## config.mk

```make
export PLATFORM = asap7
export DESIGN_NAME = seg_scan_mux
export DESIGN_NICKNAME = d
export VERILOG_FILES = /design/src/rtl/seg_scan_mux.sv
export SDC_FILE = /design/constraint.sdc
export NUM_CORES = 1
export LEC_CHECK = 0
export BUFFER_PORTS_ARGS = -buffer_cell BUFx4_ASAP7_75t_R
export CORE_MARGIN = 1
export CORE_UTILIZATION = 30
export CORNER = TC
export DETAILED_ROUTE_END_ITERATION = 10
export GPL_TIMING_DRIVEN = 1
export SETUP_SLACK_MARGIN = 40.0
export SYNTH_ARGS = -nofsm -noshare
export SYNTH_HDL_FRONTEND = slang
export SYNTH_SLANG_ARGS = --single-unit
```

## constraint.sdc

```tcl
# times in ps, capacitances in fF
create_clock -name clk -period 460 [get_ports clk]
set_input_delay 0 -clock clk [delete_from_list [all_inputs] [get_ports clk]]
set_output_delay 0 -clock clk [all_outputs]
set_load 2 [all_outputs]
```

## src/rtl/seg_scan_mux.sv

```systemverilog
// Time-multiplexed seven-segment scanner: snapshots a hex word and drives active-low anodes/segments.
// Optional per-digit blinking is compiled in when SEG_SCAN_BLINK_EN is defined.
module seg_scan_mux #(
  parameter int DIGITS       = 8,
  parameter int SCAN_DIV     = 50000,
  parameter int GUARD        = 16,
  parameter int CNT_W        = 16
`ifdef SEG_SCAN_BLINK_EN
  ,
  parameter int BLINK_FRAMES = 64
`endif
) (
  input  logic                  clk,
  input  logic                  rst,
  input  logic [4*DIGITS-1:0]   hex_in,
  input  logic [DIGITS-1:0]     dp_in,
  input  logic [DIGITS-1:0]     blank_in,
`ifdef SEG_SCAN_BLINK_EN
  input  logic [DIGITS-1:0]     blink_in,
`endif
  input  logic                  load,
  output logic [DIGITS-1:0]     an_out,
  output logic [7:0]            seg_out,
  output logic                  frame_tick
);

  localparam int IDX_W = (DIGITS > 1) ? $clog2(DIGITS) : 1;
  localparam logic [CNT_W-1:0] LAST_CNT  = CNT_W'(SCAN_DIV - 1);
  localparam logic [CNT_W-1:0] GUARD_CNT = CNT_W'(GUARD);
  localparam logic [IDX_W-1:0] LAST_IDX  = IDX_W'(DIGITS - 1);

  // Segment bits {g,f,e,d,c,b,a}, active-low.
  function automatic logic [6:0] decode(input logic [3:0] nib);
    case (nib)
      4'h0: decode = 7'h40;
      4'h1: decode = 7'h79;
      4'h2: decode = 7'h24;
      4'h3: decode = 7'h30;
      4'h4: decode = 7'h19;
      4'h5: decode = 7'h12;
      4'h6: decode = 7'h02;
      4'h7: decode = 7'h78;
      4'h8: decode = 7'h00;
      4'h9: decode = 7'h10;
      4'hA: decode = 7'h08;
      4'hB: decode = 7'h03;
      4'hC: decode = 7'h46;
      4'hD: decode = 7'h21;
      4'hE: decode = 7'h06;
      default: decode = 7'h0E;
    endcase
  endfunction

  logic [4*DIGITS-1:0] hex_q;
  logic [DIGITS-1:0]   dp_q;
  logic [DIGITS-1:0]   blank_q;
  logic [CNT_W-1:0]    presc;
  logic [IDX_W-1:0]    idx;
  logic                slot_end;
  logic                frame_end;
  logic                blink_off;
  logic [3:0]          nibble;
  logic [DIGITS-1:0]   an_next;
  logic [7:0]          seg_next;

  assign slot_end  = (presc == LAST_CNT);
  assign frame_end = slot_end && (idx == LAST_IDX);
  assign nibble    = hex_q[{idx, 2'b00} +: 4];

  always_ff @(posedge clk or posedge rst) begin
    if (rst) begin
      hex_q   <= '0;
      dp_q    <= '0;
      blank_q <= '0;
    end else if (load) begin
      hex_q   <= hex_in;
      dp_q    <= dp_in;
      blank_q <= blank_in;
    end
  end

  always_ff @(posedge clk or posedge rst) begin
    if (rst) begin
      presc <= '0;
      idx   <= '0;
    end else if (slot_end) begin
      presc <= '0;
      idx   <= (idx == LAST_IDX) ? '0 : idx + 1'b1;
    end else begin
      presc <= presc + 1'b1;
    end
  end

`ifdef SEG_SCAN_BLINK_EN
  localparam int FR_W = (BLINK_FRAMES > 1) ? $clog2(BLINK_FRAMES) : 1;

  logic [DIGITS-1:0] blink_q;
  logic [FR_W-1:0]   frame_cnt;
  logic              blink_phase;

  always_ff @(posedge clk or posedge rst) begin
    if (rst) begin
      blink_q <= '0;
    end else if (load) begin
      blink_q <= blink_in;
    end
  end

  // Phase flips after every BLINK_FRAMES completed frames.
  always_ff @(posedge clk or posedge rst) begin
    if (rst) begin
      frame_cnt   <= '0;
      blink_phase <= 1'b0;
    end else if (frame_end) begin
      if (frame_cnt == FR_W'(BLINK_FRAMES - 1)) begin
        frame_cnt   <= '0;
        blink_phase <= ~blink_phase;
      end else begin
        frame_cnt <= frame_cnt + 1'b1;
      end
    end
  end

  assign blink_off = blink_phase && blink_q[idx];
`else
  assign blink_off = 1'b0;
`endif

  // Guard window keeps every anode off so the previous digit cannot ghost.
  always_comb begin
    an_next  = '1;
    seg_next = 8'hFF;
    if (presc >= GUARD_CNT) begin
      an_next = ~(DIGITS'(1) << idx);
      if (!blank_q[idx] && !blink_off) begin
        seg_next = {~dp_q[idx], decode(nibble)};
      end
    end
  end

  always_ff @(posedge clk or posedge rst) begin
    if (rst) begin
      an_out     <= '1;
      seg_out    <= 8'hFF;
      frame_tick <= 1'b0;
    end else begin
      an_out     <= an_next;
      seg_out    <= seg_next;
      frame_tick <= frame_end;
    end
  end

endmodule

```

# [Word level (Yosys, flattened, before mapping)]
# Memory sizes are Yosys's and may differ from the RTL's.
# Index checks and enable logic that the tools add are counted.
[op_classes] n_addsub=2 mul=0 div=0 n_lt_le_gt_ge=2 eq_ne=2 shift=2 n_mux=9 bitwise=2 reduce_logical=1
[ops] op="$shiftx A32 B6 Y4" count=1
[ops] op="$mux W8" count=3
[ops] op="$add A16 B1 Y16 const B" count=1
[ops] op="$eq A16 B16 Y1 const B" count=1
[ops] op="$ge A16 B5 Y1 const B" count=1
[ops] op="$mux W16" count=1
[ops] op="$not A8 Y8" count=1
[ops] op="$shl A1 B3 Y8 const A" count=1
[ops] op="$bmux W1 S3" count=2
[ops] op="$lt A3 B4 Y1 const B" count=1
[ops] op="$add A3 B1 Y3 const B" count=1
[ops] op="$eq A3 B3 Y1 const B" count=1
[ops] op="$mux W3" count=1
[ops] op="$mux W1" count=2
[ops] op="$logic_and A1 B1 Y1" count=1
[ops] op="$not A1 Y1" count=1
[word_totals] ff_bits=84 latchBits=0 mem_bits_rw=0 rom_bits=112 out_inout_bits=17 wordCells=29 memories=1
[memory_table] name="(name not given)" words=16 word_bits=7 read_ports=1 rd_clocked_by_memory_dff=0 wr=0 line="34" source="case (nib)"

# [Logic depth before layout (Yosys ltp)]
[logic_depth] depth_word=5 depth_mapped=9

# [Least setup slack after synthesis]
# Ideal clock, no wire load.
[synth_timing] path_kind="reg2reg" from="reg presc[0]" to="reg presc[15]" setup_ps=18.5 arrival_time_ps=347.4 required_ps=441.5 slack_ps=94.1 stages_incl_launch_ff=9 path_buffers=1 cell_sequence="DFFASRHQNx1 > OR4x1 > OR4x1 > OR3x1 > OR2x2 > BUFx6f > OR3x1 > XOR2x2 > AND2x4"
[synth_via] elab_chain_cells=2 elab_cells_between_ends=3
[synth_lines] element="start, declared" line="57" source="logic [CNT_W-1:0] presc;"
[synth_lines] element="start signal, assigned" line="90" source="presc <= presc + 1'b1;"
[synth_lines] element="$add A16 B1 Y16 or $eq A16 B16 Y1 (tied branches)" line="90, 66"
[synth_lines] element="$mux W16 (*)" line="86" source="end else if (slot_end) begin"
# Every way passes the cells marked *; elsewhere a longest branch is shown, timed or not.
# A chain may end at the register's enable or synchronous reset.

# [Worst setup path in the final report]
# Same ends and word-level chain as after synthesis.

==> results by group <==
Clock network
  • Post-CTS setup buffer count: 0
  • Clock Tree Buf Depth: 2
  • Clock-pin slew on the worst setup and hold paths: 27 ps
  • TritonCTS clock tree: built
  • Number of buffers created by CTS: 9
  • Number of buffers added to fix hold violations after cts: 132
  • CTS H-tree depth: 3
  • Number of sinks handled by clock tree synthesis: 84
  • CTS Root Buffer Type: BUFx4_ASAP7_75t_R
  • Cells resized by post-CTS repair: 0
  • Clock latency of the later-clocked register in the worst-skew pair: 65 ps

Route
  • Total routed wire length on the M2 layer: 477 um
  • Detail Route M3 WL: about 600 um
  • First-pass iteration count of the detailed router: 4
  • Total detailed-routing wirelength: 1200 um
  • Detailed-route via count: 4541
  • Remaining antenna violation count after routing: 0
  • Starting DRT DRC Count: 109
  • Average wire per standard cell: 1.50 um
  • DRC violation count after routing: 0
  • Via-per-instance ratio: 5.70
  • Detail Route M4 WL: 86 um

Floorplanning
  • Die Y-Extent: 16.2 um
  • Top-level I/O count: 68
  • Effective utilization at floorplan: 30.5%
  • Overall die area: 264 um^2
  • Die width: 16.2 um
  • Core Footprint: 199 um^2
  • Std-Cell Rows: 52

Global routing
  • Maximum number of pins on one net before global-route repair: 67
  • Overflow left after global routing: 0
  • Wire length of the first global-routing pass: 2040 um
  • Vias in the first global route: 4542
  • GRT Resource Usage Total: 5.83%

Synth
  • Area of the mapped netlist: 60.9 um^2
  • Average footprint of a synthesized cell: 0.153 um^2
  • Total of flip-flops plus latches after synthesis: 84
  • Gate count after technology mapping: 398
  • Sequential share of the synthesized area: around 52%
  • Count of cell types in the netlist: 33
  • Yosys warning count: 1

Timing
  • Setup repair after global routing missed its margin: false
  • Achievable frequency: 2670 MHz
  • Worst slew slack as a fraction of its limit: roughly two fifths
  • Setup TNS: 0 ps
  • Count of endpoints failing hold in the final timing report: 0
  • Final count of pins violating max slew: 0
  • Final critical delay including setup and external delays: 375 ps
  • Number of setup violations in the final report: 0
  • Worst Tran Pin Value: 196 ps
  • Setup Skew: 4.36 ps
  • Final Cycle Share: 81.5%

Place
  • Quantity of I/O buffers inserted on ports: 67
  • Half-perimeter wire length after placement: 826 um
  • GPL Wtd Cong: around 0.53

Setup path
  • Endpoint required time on the critical path: 511 ps
  • Reg-to-reg setup timing slack: 85 ps
  • Crit path DAT: 426 ps
  • Crit Path Class: reg -> reg
  • CP Capture Type: flop
  • Max FO, Critical Path: 7
  • Kind of launch point of the worst setup path: flop

Power
  • Peak supply drop: 1480 uV
  • Power density normalized to cell area: between 4000 and 5000 nW/um^2
  • Power consumption: approximately 0.41 mW
  • Standby leakage power: 62.5 nW

Job
  • Max cap viols: 0

Final layout
  • Area added between synthesis and finish: 40.1%
  • Number of nets in the finished design: 740
  • Number of diodes added for antenna fixing: 0
  • Fraction of layout instances using a drive strength above 1: 49.1%

Outcome
  • Run status: finished, final reports clean

Worst hold path
  • Worst min path class: in -> reg
## synthesized netlist by cell type, drive strengths merged
library cell / n / area, um^2
AOI211: 1 / 0.175
DFFASRHQN: 84 / 31.8
AO33: 1 / 0.146
AO222: 1 / 0.175
OAI21: 10 / 1.17
OR5: 1 / 0.117
OA21: 49 / 5.00
OR4: 4 / 0.408
NAND2: 70 / 6.12
AND4: 6 / 0.612
OA211: 7 / 0.816
AOI22: 1 / 0.146
NOR2: 8 / 0.700
OR3: 13 / 1.14
XOR2: 7 / 1.12
AO22: 2 / 0.262
NOR3: 1 / 0.160
AND3: 10 / 0.875
AO221: 6 / 0.875
AOI221: 1 / 0.204
AOI21: 2 / 0.233
AND2: 28 / 2.51
AO21: 18 / 1.57
OR2: 4 / 0.350
MAJ: 1 / 0.131
XNOR2: 5 / 0.802
INV: 34 / 1.50
TIEHI: 1 / 0.0437
BUF: 22 / 1.69
## per-stage QoR
step	instance area, um^2	util, %	hold slack, ps	instances	setup WS (ps)
after floorplan	64.5	-	10.5	481	94.1
after CTS	84.2	42.2	-38.6	781	86.1
after global placement	73.2	36.7	34.5	634	93.7
after global routing	85.4	42.8	7.72	797	75.9
final	85.4	42.8	11.6	797	85.1
after detailed placement	73.2	36.7	34.6	634	89.1
## cell families after synthesis
group / after synthesis / synth area share [%]
fa+ha+maj: 1 / 0.215
simple gates: 145 / 21.3
compound gates: 99 / 17.7
xor+xnor: 12 / 3.16
flops: 84 / 52.3
buf+inv: 56 / 5.24
other cells: 1 / 0.0718
## path summary, 6_finish.rpt
check | startpoint | end | depth (start not counted)
worst min-delay path | blank_in[4] | blank_q[4] | 5
min in group asynchronous | rst | presc[11] | 5
worst max register to register | presc[0] | presc[15] | 7
worst min register to register | presc[0] | presc[0] | 0
worst max-delay path | presc[0] | presc[15] | 7
max in group asynchronous | rst | dp_q[3] | 6
## registers in the layout, indices dropped and copies added (netlist names)
register	flops
frame_tick	1
seg_out	8
hex_q	32
idx	3
presc	16
an_out	8
blank_q	8
dp_q	8
## power by group
group / internal [mW] / switching (mW) / total (mW)
clock: 0.0434 / 0.0734 / 0.117
combinational: 0.0607 / 0.0418 / 0.103
sequential: 0.184 / 0.00956 / 0.194
## cells in the final DEF (no fill, tap or decap), drive strengths merged, types with 2 or more instances in the layout
cell,netlist,final
TIEHI,1,84
INV,34,38
AND4,6,6
AO21,18,18
AOI21,2,2
OA21,49,49
AND2,28,28
BUF,22,230
OR4,4,4
OAI21,10,10
AO221,6,6
AND3,10,10
XNOR2,5,5
NOR2,8,8
OR2,4,4
DFFASRHQN,84,84
OA211,7,7
AO22,2,2
OR3,13,13
XOR2,7,7
NAND2,70,70
## cell type report
| type | count | area, um^2 |
|---|---|---|
| well taps | 104 | 3.03 |
| inverters | 34 | 1.56 |
| repair buffers | 219 | 18.0 |
| fillers | 1009 | 114 |
| multi-input cells | 257 | 25.8 |
| tie cells | 84 | 3.67 |
| clock buffers | 11 | 1.06 |
| flip-flops and latches | 84 | 31.8 |
| clock inverters | 4 | 0.321 |
## critical path, cell delays in order, from the launching register on
cell and delay [ps]:
DFFASRHQNx1_ASAP7_75t_R 80, OR4x1_ASAP7_75t_R 56, OR4x1_ASAP7_75t_R 54, OR3x1_ASAP7_75t_R 41
OR2x2_ASAP7_75t_R 37, OR3x1_ASAP7_75t_R 37, XOR2x2_ASAP7_75t_R 37, AND2x4_ASAP7_75t_R 18
## routing by layer
metal	up-vias	global-route usage [%]	share of wire, %
M1	1815	-	-
M2	2491	13.0	40
M3	192	11.6	49
M4	43	1.82	7.2
M5	0	2.11	3.4
M6	0	0	0
M7	-	0	0
Power figures use the tool's default switching activity.
